## config.mk

```make
export PLATFORM = asap7
export DESIGN_NAME = ninja_matrix_scanner_flat
export DESIGN_NICKNAME = d
export VERILOG_FILES = /design/src/rtl/ninja_game_pkg.sv /design/src/rtl/ninja_matrix_scanner_if.sv /design/src/rtl/ninja_row_compose.sv /design/src/rtl/ninja_matrix_scanner.sv /design/src/flat_wrapper.sv
export SDC_FILE = /design/constraint.sdc
export NUM_CORES = 1
export LEC_CHECK = 0
export BUFFER_PORTS_ARGS = -buffer_cell BUFx2_ASAP7_75t_R
export CAP_MARGIN = 20
export CORE_ASPECT_RATIO = 1.4
export CORE_UTILIZATION = 50
export CORNER = TC
export CTS_CLUSTER_SIZE = 30
export DETAILED_ROUTE_END_ITERATION = 8
export PLACE_DENSITY_LB_ADDON = 0.08
export SYNTH_ARGS = -nofsm -noshare
export SYNTH_HDL_FRONTEND = slang
export SYNTH_SLANG_ARGS = --single-unit
```

## constraint.sdc

```tcl
# times in ps, capacitances in fF
create_clock -name clk_input -period 1190 [get_ports clk_input]
set_clock_uncertainty 20 [all_clocks]
set_input_delay 59.5 -clock clk_input [delete_from_list [all_inputs] [get_ports clk_input]]
set_output_delay 59.5 -clock clk_input [all_outputs]
set_load 5 [all_outputs]
```

## src/rtl/ninja_game_pkg.sv

```systemverilog
// Shared grid geometry, FSM encoding and snapshot payload for the ninja game display path.
package ninja_game_pkg;

    localparam int unsigned GRID_ROWS   = 12;
    localparam int unsigned GRID_COLS   = 8;
    localparam int unsigned ROW_W       = 4;
    localparam int unsigned COL_W       = 3;
    localparam int unsigned N_ELEV      = 3;
    localparam int unsigned N_SHUR      = 3;
    localparam int unsigned LEDGE_ROW   = 5;
    localparam int unsigned LAND_ROW_LO = 0;
    localparam int unsigned LAND_ROW_HI = 11;
    localparam int unsigned SHUR_COL    = 2;
    localparam int unsigned ELEV_COL_L  = 3;
    localparam int unsigned ELEV_COL_R  = 4;

    typedef enum logic [1:0] {
        ST_IDLE  = 2'd0,
        ST_LOAD  = 2'd1,
        ST_SHOW  = 2'd2,
        ST_BLANK = 2'd3
    } scan_state_t;

    // Coherent copy of the game coordinates held for a whole frame
    typedef struct packed {
        logic [COL_W-1:0]             ninja_x;
        logic [ROW_W-1:0]             ninja_y;
        logic [N_ELEV-1:0][ROW_W-1:0] elev_y;
        logic [N_SHUR-1:0][ROW_W-1:0] shur_y;
    } snap_t;

endpackage

```

## src/rtl/ninja_matrix_scanner_if.sv

```systemverilog
// Game-state inputs and LED matrix outputs of the scanner, grouped as one bundle.
interface ninja_matrix_scanner_if;
    import ninja_game_pkg::*;

    logic                 enable;
    logic                 state_valid;
    logic [COL_W-1:0]     ninja_x;
    logic [ROW_W-1:0]     ninja_y;
    logic [ROW_W-1:0]     elev1_y;
    logic [ROW_W-1:0]     elev2_y;
    logic [ROW_W-1:0]     elev3_y;
    logic [ROW_W-1:0]     shur1_y;
    logic [ROW_W-1:0]     shur2_y;
    logic [ROW_W-1:0]     shur3_y;
    logic [GRID_ROWS-1:0] row_sel;
    logic [GRID_COLS-1:0] col_data;
    logic [ROW_W-1:0]     row_idx;
    logic                 frame_start;

    modport master (
        output enable, state_valid, ninja_x, ninja_y,
               elev1_y, elev2_y, elev3_y, shur1_y, shur2_y, shur3_y,
        input  row_sel, col_data, row_idx, frame_start
    );

    modport slave (
        input  enable, state_valid, ninja_x, ninja_y,
               elev1_y, elev2_y, elev3_y, shur1_y, shur2_y, shur3_y,
        output row_sel, col_data, row_idx, frame_start
    );

endinterface

```

## src/rtl/ninja_row_compose.sv

```systemverilog
// Combinational pixel composer: one grid row of the snapshot to an 8-bit column mask.
module ninja_row_compose
    import ninja_game_pkg::*;
#(
    parameter bit SHOW_TERRAIN = 1'b1
) (
    input  snap_t                snap,
    input  logic [ROW_W-1:0]     row,
    input  logic                 blink_on,
    output logic [GRID_COLS-1:0] cols_c
);

    always_comb begin
        cols_c = '0;
        for (int unsigned i = 0; i < N_SHUR; i++) begin
            if (snap.shur_y[i] == row) cols_c[SHUR_COL] = 1'b1;
        end
        // Elevator is two rows tall; the lower half at row 12 falls off the grid
        for (int unsigned i = 0; i < N_ELEV; i++) begin
            if ((snap.elev_y[i] == row) ||
                ((5'(snap.elev_y[i]) + 5'd1) == 5'(row))) begin
                cols_c[ELEV_COL_L] = 1'b1;
                cols_c[ELEV_COL_R] = 1'b1;
            end
        end
        if (SHOW_TERRAIN) begin
            if (row == ROW_W'(LEDGE_ROW)) cols_c[2:0] = '1;
            if ((row == ROW_W'(LAND_ROW_LO)) || (row == ROW_W'(LAND_ROW_HI))) cols_c[7:5] = '1;
        end
        // Ninja overrides everything at its cell: lit or punched dark by blink phase
        if (snap.ninja_y == row) cols_c[snap.ninja_x] = blink_on;
    end

endmodule

```

## src/rtl/ninja_matrix_scanner.sv

```systemverilog
// Row-multiplexed 12x8 LED matrix scanner with per-frame snapshot of the ninja game state.
module ninja_matrix_scanner
    import ninja_game_pkg::*;
#(
    parameter int unsigned ROW_DWELL    = 1000,
    parameter int unsigned BLANK_CYCLES = 16,
    parameter int unsigned BLINK_FRAMES = 8,
    parameter bit          SHOW_TERRAIN = 1'b1
) (
    input  logic               clk_input,
    input  logic               reset,
    ninja_matrix_scanner_if.slave bus
);

    localparam int unsigned DWELL_W = (ROW_DWELL > 1) ? $clog2(ROW_DWELL) : 1;
    localparam int unsigned BLANK_W = (BLANK_CYCLES > 1) ? $clog2(BLANK_CYCLES) : 1;
    localparam int unsigned FRAME_W = $clog2(BLINK_FRAMES + 1);

    scan_state_t          state_q, state_next;
    logic [ROW_W-1:0]     row_idx_q, row_idx_next;
    logic [DWELL_W-1:0]   dwell_q, dwell_next;
    logic [BLANK_W-1:0]   blank_q, blank_next;
    logic [FRAME_W-1:0]   frame_cnt_q, frame_cnt_next;
    logic                 phase_q, phase_next;
    snap_t                snap_q, snap_next;
    logic [GRID_ROWS-1:0] row_sel_q, row_sel_next;
    logic [GRID_COLS-1:0] col_data_q, col_data_next;
    logic                 frame_start_q, frame_start_next;
    logic [GRID_COLS-1:0] cols_next_c;

    // Composed from next-cycle values so the first SHOW cycle already carries valid data
    ninja_row_compose #(
        .SHOW_TERRAIN (SHOW_TERRAIN)
    ) u_compose (
        .snap     (snap_next),
        .row      (row_idx_next),
        .blink_on (phase_next),
        .cols_c   (cols_next_c)
    );

    always_ff @(posedge clk_input or negedge reset) begin
        if (!reset) begin
            state_q       <= ST_IDLE;
            row_idx_q     <= '0;
            dwell_q       <= '0;
            blank_q       <= '0;
            frame_cnt_q   <= '0;
            phase_q       <= 1'b1;
            snap_q        <= '0;
            row_sel_q     <= '0;
            col_data_q    <= '0;
            frame_start_q <= 1'b0;
        end else begin
            state_q       <= state_next;
            row_idx_q     <= row_idx_next;
            dwell_q       <= dwell_next;
            blank_q       <= blank_next;
            frame_cnt_q   <= frame_cnt_next;
            phase_q       <= phase_next;
            snap_q        <= snap_next;
            row_sel_q     <= row_sel_next;
            col_data_q    <= col_data_next;
            frame_start_q <= frame_start_next;
        end
    end

    always_comb begin
        state_next     = state_q;
        row_idx_next   = row_idx_q;
        dwell_next     = dwell_q;
        blank_next     = blank_q;
        frame_cnt_next = frame_cnt_q;
        phase_next     = phase_q;
        snap_next      = snap_q;

        if (!bus.enable) begin
            // Dropping enable abandons the frame; snapshot and blink phase survive
            state_next     = ST_IDLE;
            row_idx_next   = '0;
            dwell_next     = '0;
            blank_next     = '0;
            frame_cnt_next = '0;
        end else begin
            unique case (state_q)
                ST_IDLE: begin
                    state_next = ST_LOAD;
                end
                ST_LOAD: begin
                    state_next   = ST_SHOW;
                    row_idx_next = '0;
                    if (bus.state_valid) begin
                        snap_next.ninja_x   = bus.ninja_x;
                        snap_next.ninja_y   = bus.ninja_y;
                        snap_next.elev_y[0] = bus.elev1_y;
                        snap_next.elev_y[1] = bus.elev2_y;
                        snap_next.elev_y[2] = bus.elev3_y;
                        snap_next.shur_y[0] = bus.shur1_y;
                        snap_next.shur_y[1] = bus.shur2_y;
                        snap_next.shur_y[2] = bus.shur3_y;
                    end
                    // Frame count already at BLINK_FRAMES means this LOAD closes a half-period
                    if (frame_cnt_q == FRAME_W'(BLINK_FRAMES)) begin
                        phase_next     = ~phase_q;
                        frame_cnt_next = FRAME_W'(1);
                    end else begin
                        frame_cnt_next = frame_cnt_q + FRAME_W'(1);
                    end
                end
                ST_SHOW: begin
                    if (dwell_q == DWELL_W'(ROW_DWELL - 1)) begin
                        state_next = ST_BLANK;
                        dwell_next = '0;
                    end else begin
                        dwell_next = dwell_q + DWELL_W'(1);
                    end
                end
                ST_BLANK: begin
                    if (blank_q == BLANK_W'(BLANK_CYCLES - 1)) begin
                        blank_next = '0;
                        if (row_idx_q == ROW_W'(GRID_ROWS - 1)) begin
                            state_next   = ST_LOAD;
                            row_idx_next = '0;
                        end else begin
                            state_next   = ST_SHOW;
                            row_idx_next = row_idx_q + ROW_W'(1);
                        end
                    end else begin
                        blank_next = blank_q + BLANK_W'(1);
                    end
                end
                default: begin
                    state_next = ST_IDLE;
                end
            endcase
        end

        row_sel_next     = (state_next == ST_SHOW) ? (GRID_ROWS'(1) << row_idx_next) : '0;
        col_data_next    = (state_next == ST_SHOW) ? cols_next_c : '0;
        frame_start_next = (state_next == ST_LOAD);
    end

    assign bus.row_sel     = row_sel_q;
    assign bus.col_data    = col_data_q;
    assign bus.row_idx     = row_idx_q;
    assign bus.frame_start = frame_start_q;

endmodule

```

## src/flat_wrapper.sv

```systemverilog
// flat-port wrapper written by rule: the top's interface ports become plain ports
module ninja_matrix_scanner_flat import ninja_game_pkg::*;
#(
    parameter int unsigned ROW_DWELL    = 1000,
    parameter int unsigned BLANK_CYCLES = 16,
    parameter int unsigned BLINK_FRAMES = 8,
    parameter bit          SHOW_TERRAIN = 1'b1
)
  (clk_input, reset, bus_enable, bus_state_valid, bus_ninja_x, bus_ninja_y, bus_elev1_y, bus_elev2_y, bus_elev3_y, bus_shur1_y, bus_shur2_y, bus_shur3_y, bus_row_sel, bus_col_data, bus_row_idx, bus_frame_start);
  ninja_matrix_scanner_if bus_i ();
  input  logic clk_input;
  input  logic reset;
  input wire logic [$bits(bus_i.enable)-1:0] bus_enable;
  input wire logic [$bits(bus_i.state_valid)-1:0] bus_state_valid;
  input wire logic [$bits(bus_i.ninja_x)-1:0] bus_ninja_x;
  input wire logic [$bits(bus_i.ninja_y)-1:0] bus_ninja_y;
  input wire logic [$bits(bus_i.elev1_y)-1:0] bus_elev1_y;
  input wire logic [$bits(bus_i.elev2_y)-1:0] bus_elev2_y;
  input wire logic [$bits(bus_i.elev3_y)-1:0] bus_elev3_y;
  input wire logic [$bits(bus_i.shur1_y)-1:0] bus_shur1_y;
  input wire logic [$bits(bus_i.shur2_y)-1:0] bus_shur2_y;
  input wire logic [$bits(bus_i.shur3_y)-1:0] bus_shur3_y;
  output wire logic [$bits(bus_i.row_sel)-1:0] bus_row_sel;
  output wire logic [$bits(bus_i.col_data)-1:0] bus_col_data;
  output wire logic [$bits(bus_i.row_idx)-1:0] bus_row_idx;
  output wire logic [$bits(bus_i.frame_start)-1:0] bus_frame_start;
  assign bus_i.enable = bus_enable;
  assign bus_i.state_valid = bus_state_valid;
  assign bus_i.ninja_x = bus_ninja_x;
  assign bus_i.ninja_y = bus_ninja_y;
  assign bus_i.elev1_y = bus_elev1_y;
  assign bus_i.elev2_y = bus_elev2_y;
  assign bus_i.elev3_y = bus_elev3_y;
  assign bus_i.shur1_y = bus_shur1_y;
  assign bus_i.shur2_y = bus_shur2_y;
  assign bus_i.shur3_y = bus_shur3_y;
  assign bus_row_sel = bus_i.row_sel;
  assign bus_col_data = bus_i.col_data;
  assign bus_row_idx = bus_i.row_idx;
  assign bus_frame_start = bus_i.frame_start;
  ninja_matrix_scanner #(.ROW_DWELL(ROW_DWELL), .BLANK_CYCLES(BLANK_CYCLES), .BLINK_FRAMES(BLINK_FRAMES), .SHOW_TERRAIN(SHOW_TERRAIN)) u_core (.clk_input(clk_input), .reset(reset), .bus(bus_i));
endmodule
```

# --- Yosys cells after proc, flatten, opt, wreduce, memory -nomap -nowiden ---
# Index checks and enable logic that the tools add are counted.
totals:
  output_inout_bits: 25
  ff_bits: 77
op_classes:
  order_cmp: 2
  muxes: 38
  n_eq_ne: 24
  shifts: 1
  n_addsub: 7
  n_reduce_logical: 7
  n_bitwise: 1
op_table:
  columns: ["op", "count"]
  rows:
  - ["$mux 31", 3]
  - ["$mux 4", 9]
  - ["$mux 10", 3]
  - ["$eq 4x4->1", 7]
  - ["$eq 4x4->1 const B", 4]
  - ["$mux 8", 2]
  - ["$add 4x1->5 const B", 3]
  - ["$eq 5x4->1", 3]
  - ["$mux 2", 7]
  - ["$add 4x1->4 const B", 3]
  - ["$mux 12", 1]
  - ["$shl 1x4->12 const A", 1]
  - ["$add 10x1->10 const B", 1]
  - ["$eq 10x10->1 const B", 1]
  - ["$bwmux 8", 1]
  - ["$pmux 2 s4", 1]
  - ["$pmux 4 s2", 1]
  - ["$mux 1", 7]
  - ["$eq 2x2->1 const B", 3]
  - ["$mux 3", 2]
  - ["$ne 2x1->1 const B", 3]
  - ["$eq 2x1->1 const B", 2]
  - ["$eq 4x3->1 const B", 1]
  - ["$logic_not 4->1", 1]
  - ["other kinds (7)", 10]

# --- Logic depth before layout (Yosys ltp) ---
# Gate-level depths: netlist of the first run.
depth:
  word_depth: 13
  ltp_mapped: 12

# --- Modules after synthesis ---
# A second synthesis of the first run with hierarchy kept.
hier_totals:
  hier_cells: 434
  area_unflattened_um2: 64.123
modules_own_cells:
  columns: ["mod", "cells_per_inst", "area_each_um2", "n_inst"]
  rows:
  - ["ninja_matrix_scanner", 313, 50.563, 1]
  - ["ninja_row_compose", 121, 13.559, 1]

==> results of run 1 <==
-- worst max-delay path: stages (launching register included) --
cell	delay, ps
DFFASRHQNx1	106
INVx1	98
AND4x1	45
AOI221x1	71
INVx1	94
XNOR2x2	39
AND4x1	44
AND3x1	43
AO21x1	27
OA31x2	26
-- registers in the layout (all words and copies together) (netlist names) --
| register | cells |
|---|---|
| u_core.blank_q | 4 |
| u_core.bus.col_data | 8 |
| u_core.bus.frame_start | 1 |
| u_core.bus.row_idx | 4 |
| u_core.bus.row_sel | 12 |
| u_core.dwell_q | 10 |
| u_core.frame_cnt_q | 4 |
| u_core.phase_q | 1 |
| u_core.snap_q | 31 |
| u_core.state_q | 2 |
-- metal layers --
| metal | wire (um) | vias up | global-route usage, % |
|---|---|---|---|
| M5 | 45 | 0 | 2.80 |
| M2 | 445 | 2513 | 17.7 |
| M7 | 0 | - | 0 |
| M3 | 723 | 243 | 20.2 |
| M4 | 80 | 52 | 1.90 |
| M1 | - | 1714 | - |
| M6 | 0 | 0 | 0 |
-- area by class of cell --
cell class | count | area, um2
sequential | 77 | 29.2
tie | 77 | 3.37
fill | 698 | 50.8
tap | 98 | 2.86
clock buffer | 12 | 1.24
multi-input combinational | 278 | 30.4
timing repair buffer | 74 | 5.79
inverter | 71 | 3.25
clock inverter | 3 | 0.262
-- worst max-delay path by stage --
| stage | end | slack (ps) | from | cells after the start |
|---|---|---|---|---|
| final | u_core.bus.col_data[3] | 553 | u_core.state_q[0] | 9 |
| after global routing | u_core.bus.col_data[3] | 536 | u_core.state_q[0] | 9 |
| after floorplan | u_core.bus.col_data[3] | 762 | u_core.blank_q[1] | 10 |
| after global placement | u_core.bus.col_data[3] | 581 | u_core.state_q[0] | 9 |
| after detailed placement | u_core.bus.col_data[3] | 565 | u_core.state_q[0] | 9 |
| after CTS | u_core.bus.col_data[3] | 560 | u_core.state_q[0] | 9 |
-- Yosys cell counts (5+ instances only) --
cell type,n,area share (%)
AO21x1,19,2.5
OR2x2,8,1.1
XNOR2x1,5,1.3
NOR2x1,13,1.7
AND2x2,14,1.9
AOI21x1,13,2.3
DFFASRHQNx1,77,44
INVx1,67,4.5
AND3x1,32,4.3
NAND2x1,39,5.2
BUFx2,13,1.4
AND4x1,10,1.6
AOI221x1,6,1.9
OR4x1,5,0.78
OAI21x1,6,1.1
XNOR2x2,25,6.1
OR5x1,5,0.89
OR3x1,16,2.1
OA211x2,5,0.89
AND5x1,20,3.6
OA21x2,17,2.6
BUFx6f,7,1.6
-- stage by stage --
step,instances,power (uW),cell area (um2)
2_1_floorplan,529,140,69.0
3_3_place_gp,662,147,73.5
3_5_place_dp,662,147,73.5
4_1_cts,684,192,75.6
5_1_grt,690,200,76.4
6_report,690,193,76.4
-- cells by family after synthesis --
kind of cell | after synthesis | share of synthesized area [%]
and+or+nand+nor | 171 | 24.7
AOI/OAI and AO/OA | 74 | 13.4
DFF | 77 | 44.5
xor gates and xnor gates | 33 | 8.17
other | 1 | 0.0666
buffers and inverters | 97 | 9.15
-- power by group through the flow --
| stage | registers, uW | clock network, uW | logic (uW) |
|---|---|---|---|
| 3_5_place_dp | 80.9 | 0 | 66.5 |
| 4_1_cts | 79.1 | 46.3 | 67.0 |
| 5_1_grt | 79.7 | 48.8 | 71.1 |
| 2_1_floorplan | 79.2 | 0 | 60.4 |
| 3_3_place_gp | 80.8 | 0 | 65.7 |
| 6_report | 79.1 | 45.6 | 67.9 |
-- cells in the final DEF, fill, tap and decap left out, types with 6 or more instances in the layout --
| master | Yosys | routed |
|---|---|---|
| DFFASRHQNx1 | 77 | 77 |
| AND5x1 | 20 | 20 |
| OA21x2 | 17 | 17 |
| BUFx2 | 13 | 73 |
| AND2x2 | 14 | 14 |
| TIEHIx1 | 1 | 77 |
| NOR2x1 | 13 | 13 |
| OAI21x1 | 6 | 6 |
| AO21x1 | 19 | 19 |
| XNOR2x2 | 25 | 25 |
| OR2x2 | 8 | 8 |
| AOI221x1 | 6 | 6 |
| NAND2x1 | 39 | 39 |
| OR3x1 | 16 | 16 |
| BUFx4 | 0 | 9 |
| AOI21x1 | 13 | 13 |
| INVx1 | 67 | 67 |
| AND4x1 | 10 | 10 |
| AND3x1 | 32 | 32 |
==> flow_summary.toml, run 1 <==
[clock_network]
cts_setup_buffers = 0
clock_latency_ps = 64
clk_pin_slew_ps = 24
clock-sinks = 77
ctsResizeCount = 0
cts_tree = "done"
root_buffer = "BUFx4"
ctsLongestPathBuffers = 2
cts_inserted_buffers = 9
ctsHoldBuffers = 7
cts-htree-levels = 3

[worst_setup_path]
cp.arrival_ps = 665
worst_r2r_endpoint = "u_core.bus.col_data[3]"
required_ps = 1218
worstSetupPathType = "reg -> reg"
rrSetupSlack_ps = 553
cp_max_fo = 23
reg2reg_depth = 9
start_kind = "flop"
r2r_start = "u_core.state_q[0]"
cp-end-kind = "flop"

[detailed_routing]
dr.first_iter.drc_count = 101
post_drt_wl_per_cell_um = 1.88
drtAntennaViolNets = 0
vias = 4522
drt-total-wl_mm = 1.30
drcViolationCount = 0
via_per_inst = 6.55
dr.pass1.iters = 4

[floorplanning]
num_rows = 49
start_util_pct = 51.6
die_h_um = 15.6
boundaryPins = 60
die_area_um2 = 182
core_area_um2 = 127
die_w_um = 11.7

[finish]
diodes = 0
post-route-util_pct = 60.0
nets = 623
syn2layout_area_growth_pct = 16.3
post_route_cells_drive_above_1_share_pct = 29.7

[timing]
worst_pin_slew_ps = 178
period_minus_slack_ps = 637
grt_setup_unrepaired = "no"
timing.setup.tns_ps = 0
slew_viol_final = 0
fin_ws_ps = 553
slew_headroom_pct = 44.3
fin_crit_sh_pct = 53.5
finalHoldViolCount = 0
timing.fmax_mhz = 1570
hold_ws_ps = 3.54
setup_viol = 0

[power_and_ir_drop]
clkPwrFrac_pct = 23.7
switching_share_pct = 35.3
vdd_drop_max_v = 0.000950
power.internal_uw = 125
combPwrFrac_pct = 35.2
p_leak_uw = 0.0521
power.switching_uw = 68.0
power_density_nw_per_um2 = 2520
seqPwrFrac_pct = 41.1

[synth]
synth_cells = 453
synth_warnings = 1
ys_seq_area_share_pct = 44.5
async_reset_ff_share_pct = 100
synth_area_per_cell_um2 = 0.145
syn_area_um2 = 65.6
synth_seq_cells = 77
synthFlopType = "DFFASRHQNx1"
ys_types = 37

[global_routing]
grt_use_total_pct = 8.84
grt_max_degree = 78
grt_pass1_wl_mm = 2.07
grt_pass1_vias = 4287
overflow = 0

[placed_design]
portBuffers = 59
place_ws_ps = 565
gp_congestion = 0.532
dp_hpwl_um = 966

[worst_hold_path]
hold_path_class = "in -> async"

[job]
max_cap_violations = 0

[outcome]
status = "finished, final reports clean"
(Power assumes the default switching activity.)
==> run 2: changes to the inputs <==
- clock period: 1190 -> 550 ps (I/O delays scaled with it)
==> run 2 against run 1 <==
Net effect:
- the flow now finishes with violations (negative hold slack)
- setup slack got worse by 480 ps
- flip-flop and latch count stayed put
- non-clock buffer count grew 38
- sequential power up 110%
- power up 120%
- die area stayed put
==> flow_summary.toml, run 2 (synthesized netlist as in run 1, its figures left out) <==
[outcome]
status = "finished, violations left"
failed_checks = "negative hold slack"

[placed_design]
place_inst = 672
gp_congestion = 0.560
place_area_um2 = 74.5
portBuffers = 59
dp_hpwl_um = 976

[finish]
final_cell_mix = "BUFx2, DFFASRHQNx1, TIEHIx1"
diodes = 0
final_common_cell = "BUFx2"
layout.cells.non_filler = 729
nets = 661
post-route-util_pct = 62.1
post_route_cells_drive_above_1_share_pct = 34.1
largest_register_ffs = 31
largest_register = "u_core.snap_q"
fin_area_um2 = 79.0
syn2layout_area_growth_pct = 20.3

[worst_setup_path]
worst_r2r_endpoint = "u_core.bus.col_data[3]"
reg2reg_depth = 8
cp-end-kind = "flop"
r2r_start = "u_core.state_q[0]"
cp_max_fo = 23
start_kind = "flop"
crit_path_start = "u_core.state_q[0]"
rrSetupSlack_ps = 71
worstSetupEndpoint = "u_core.bus.col_data[3]"
required_ps = 576
worstSetupPathType = "reg -> reg"
cp.arrival_ps = 505

[floorplanning]
die_area_um2 = 182
die_w_um = 11.7
die_h_um = 15.6
core_area_um2 = 127
boundaryPins = 60
num_rows = 49
start_util_pct = 51.6

[clock_network]
root_buffer = "BUFx4"
clock_latency_ps = 63
clock-sinks = 77
cts_inserted_buffers = 9
clk_pin_slew_ps = 25
cts_tree = "done"
cts_setup_buffers = 0
cts-htree-levels = 3
ctsLongestPathBuffers = 2

[power_and_ir_drop]
combPwrFrac_pct = 36.7
vdd_drop_max_v = 0.00200
seqPwrFrac_pct = 40.2
power.internal_uw = 269
power_density_nw_per_um2 = 5330
power.switching_uw = 151
p_leak_uw = 0.0553
switching_share_pct = 36.0
clkPwrFrac_pct = 23.1
p_total_uw = 421

[timing]
grt_setup_unrepaired = "no"
finalHoldViolCount = 14
hold_ws_ps = -3.90
timing.setup.tns_ps = 0
fin_crit_sh_pct = 87.0
timing.fmax_mhz = 2090
period_minus_slack_ps = 479
slew_headroom_pct = 20.9
setup_viol = 0
slew_viol_final = 0
worst_pin_slew_ps = 253

[job]
max_cap_violations = 0

[detailed_routing]
dr.pass1.iters = 3
vias = 4641
drt-total-wl_mm = 1.31
drtAntennaViolNets = 0
via_per_inst = 6.37
drcViolationCount = 0
post_drt_wl_per_cell_um = 1.80
dr.first_iter.drc_count = 135

[worst_hold_path]
hold_path_class = "in -> async"

[global_routing]
grt_pass1_vias = 4555
grt_pass1_wl_mm = 2.13
grt_max_degree = 54
grt_use_total_pct = 8.99
overflow = 0
run 2: cell count changes in the layout (fill, tap and decap cells not counted):
cell	previous run	this run
BUFx2	73	102
BUFx3	2	11
BUFx24	1	0
BUFx6f	0	1
BUFx8	1	0
INVx3	1	2
INVx4	1	2
INVx5	3	2
INVx6	0	1
run 2: worst min-delay path by stage:
stage,from,end,slack [ps]
6_report,reset,u_core.blank_q[2],-4
5_1_grt,bus_shur3_y[0],u_core.snap_q[8],0.05
4_1_cts,bus_shur2_y[2],u_core.snap_q[6],0.1
3_5_place_dp,bus_shur3_y[3],u_core.snap_q[11],37
3_3_place_gp,bus_shur2_y[0],u_core.snap_q[4],38
2_1_floorplan,reset,u_core.phase_q,-19
run 2: cell type report:
type                            count  area (um2)
Multi-Input combinational cell    278        30.4
Clock inverter                      5       0.437
Timing Repair Buffer              112        8.40
Tap cell                           98        2.86
Clock buffer                       11        1.06
Fill cell                         688        48.2
Sequential cell                    77        29.2
Inverter                           71        3.25
Tie cell                           77        3.37
run 2: stage by stage:
| stage | worst slack [ps] | hold slack [ps] |
|---|---|---|
| after floorplan | 122 | -19.2 |
| after global placement | 89.9 | 37.8 |
| after detailed placement | 80.3 | 37.5 |
| after CTS | 74.2 | 0.111 |
| after global routing | 57.8 | 0.0547 |
| final | 71.4 | -3.90 |
run 2: critical path, cell delays in order, from the launching register on:
cell	delay [ps]
DFFASRHQNx1	84
INVx1	83
AO221x1	83
INVx5	26
XNOR2x1	18
AND4x1	45
AND3x1	44
AO21x1	28
OA31x2	26
run 2: metal layers:
metal  global-route usage, %  up-vias  routed length, um
M4                      2.06       44                 78
M5                      2.55        0                 38
M6                         0        0                  0
M3                      21.2      212                755
M2                      17.4     2593                438
M7                         0        -                  0
M1                         -     1792                  -
run 2: power groups by stage:
stage                     logic, uW  clock network (uW)  registers, uW
after floorplan                 131                   0            171
after global placement          145                   0            173
after detailed placement        147                   0            173
after CTS                       153                98.7            169
after global routing            162                 103            170
final                           154                97.3            169
run 2: what timing repair did:
| action | 4_1_cts | 5_1_grt |
|---|---|---|
| hold buffers | 37 | 4 |
| setup endpoints to repair | 0 | 0 |
| gates resized for setup | 0 | 0 |
| endpoints found under the hold margin | 78 | 4 |
==> run 3: changes to the inputs <==
- RECOVER_POWER: default -> 100
==> run 3 against run 2 <==
Net effect:
- the run still ends with negative hold slack unresolved
- routed wire length decreased by 0.23%
- highest routed layer unchanged
- clock power about the same
- die area unchanged
- power decreased by 0.13%
- register-to-register slack about the same
- core utilization decreased by 0.16 points
- setup slack improved by 0.91 ps
- largest cell class unchanged
- critical path type unchanged
- sequential power about the same
==> flow_summary.toml, run 3 (synthesized netlist as in run 1, its figures left out) <==
[global_routing]
grt_pass1_wl_mm = 2.13
overflow = 0
grt_pass1_vias = 4555
grt_max_degree = 54
grt_use_total_pct = 8.99

[outcome]
failed_checks = "negative hold slack"
status = "finished, violations left"

[worst_setup_path]
cp_max_fo = 23
start_kind = "flop"
cp_cell_sequence = "INVx1, AO221x1, INVx5, XNOR2x1, AND4x1, AND3x1, AO21x1, OA31x2"
worstSetupPathType = "reg -> reg"
cp.arrival_ps = 504
required_ps = 577
worst-path-buf-inv = 2
critPathMaxStageDelay_ps = 84
cp-end-kind = "flop"
path_delay_family = "compound AO/OA/AOI/OAI gates"
slowest_stage = "DFFASRHQNx1"

[timing]
finalHoldViolCount = 12
hold_ws_ps = -2.66
slew_headroom_pct = 23.4
slew_viol_final = 0
period_minus_slack_ps = 478
timing.setup.tns_ps = 0
timing.fmax_mhz = 2090
worst_pin_slew_ps = 245
fin_ws_ps = 72.4
fin_crit_sh_pct = 86.8
grt_setup_unrepaired = "no"
setup_viol = 0

[placed_design]
place_ws_ps = 80.3
dp_hpwl_um = 976
portBuffers = 59
place_inst = 672
gp_congestion = 0.560

[floorplanning]
boundaryPins = 60
num_rows = 49
start_util_pct = 51.6
die_area_um2 = 182
die_h_um = 15.6
core_area_um2 = 127
die_w_um = 11.7

[finish]
post-route-util_pct = 61.9
register_area_um2 = 29.2
largest_register = "u_core.snap_q"
layout.cells.non_filler = 729
largest_register_ffs = 31
multi_input_area_um2 = 30.4
num-fill-cells = 697
post_route_cells_drive_above_1_share_pct = 33.6
nets = 661
final_common_cell = "BUFx2"
diodes = 0
final_cell_mix = "BUFx2, DFFASRHQNx1, TIEHIx1"
syn2layout_area_growth_pct = 20.0

[power_and_ir_drop]
vdd_drop_max_v = 0.00202
p_leak_uw = 0.0546
power_density_nw_per_um2 = 5330

[clock_network]
clock-sinks = 77
root_buffer = "BUFx4"
clock_latency_ps = 64
cts_tree = "done"
cts_inserted_buffers = 9
cts-htree-levels = 3
ctsLongestPathBuffers = 2
clk_pin_slew_ps = 25

[detailed_routing]
drt-total-wl_mm = 1.31
via_per_inst = 6.41
drcViolationCount = 0
vias = 4672
dr.first_iter.drc_count = 142
drtAntennaViolNets = 0
post_drt_wl_per_cell_um = 1.79
dr.pass1.iters = 3

[job]
max_cap_violations = 0

[worst_hold_path]
hold_path_class = "in -> async"
[run 3: timing repair]
| item | 4_1_cts | 5_1_grt |
|---|---|---|
| hold buffers | 37 | 4 |
| resized for setup | 0 | 0 |
| setup buffers | 0 | 0 |
| hold endpoints to repair | 78 | 4 |
[run 3: layout make-up]
cell class | instances | area share (%)
Sequential cell | 77 | 37.1
Clock inverter | 5 | 0.555
Multi-Input combinational cell | 278 | 38.6
Tie cell | 77 | 4.28
Tap cell | 98 | 3.63
Clock buffer | 11 | 1.35
Timing Repair Buffer | 112 | 10.5
Inverter | 71 | 4.09
[run 3: where the power goes]
part / switching (uW) / internal [uW] / total [uW]
registers: 11.7 / 157 / 169
clock network: 60.0 / 37.5 / 97.5
logic: 79.7 / 74.1 / 154
[run 3: path summary, 6_finish.rpt]
kind	cells after the start	slack (ps)	to	startpoint
setup reg to reg	8	72	u_core.bus.col_data[3]	u_core.state_q[0]
hold reg to reg	1	38	u_core.snap_q[24]	u_core.snap_q[24]
hold / removal	2	-3	u_core.blank_q[2]	reset
setup / recovery	8	72	u_core.bus.col_data[3]	u_core.state_q[0]
min in group clk_input	4	1	u_core.snap_q[8]	bus_shur3_y[0]
max in group asynchronous	3	347	u_core.snap_q[12]	reset
[run 3: metrics by stage]
stage,hold slack [ps],total power (uW),area (um2)
floorplan,-19.2,302,69.0
global placement,37.8,318,74.5
detailed placement,37.5,320,74.5
CTS,0.111,421,78.7
global route,0.0547,435,78.8
finish,-2.66,420,78.8
[run 3: worst register-to-register path, delay by kind of cell (launching register included)]
kind | cells | stage delay [ps]
buffers and inverters | 2 | 110
XOR/XNOR | 1 | 19
AO/OA/AOI/OAI | 3 | 139
AND/OR/NAND/NOR | 2 | 89
flip-flops | 1 | 84
[run 3: routing by layer]
metal	global-route usage (%)	up-vias	share of wire [%]	wire, um
M7	0	-	0	0
M6	0	0	0	0
M5	2.55	0	3.1	40
M4	2.06	53	5.9	77
M3	21.2	231	58	753
M2	17.4	2596	33	435
M1	-	1792	-	-
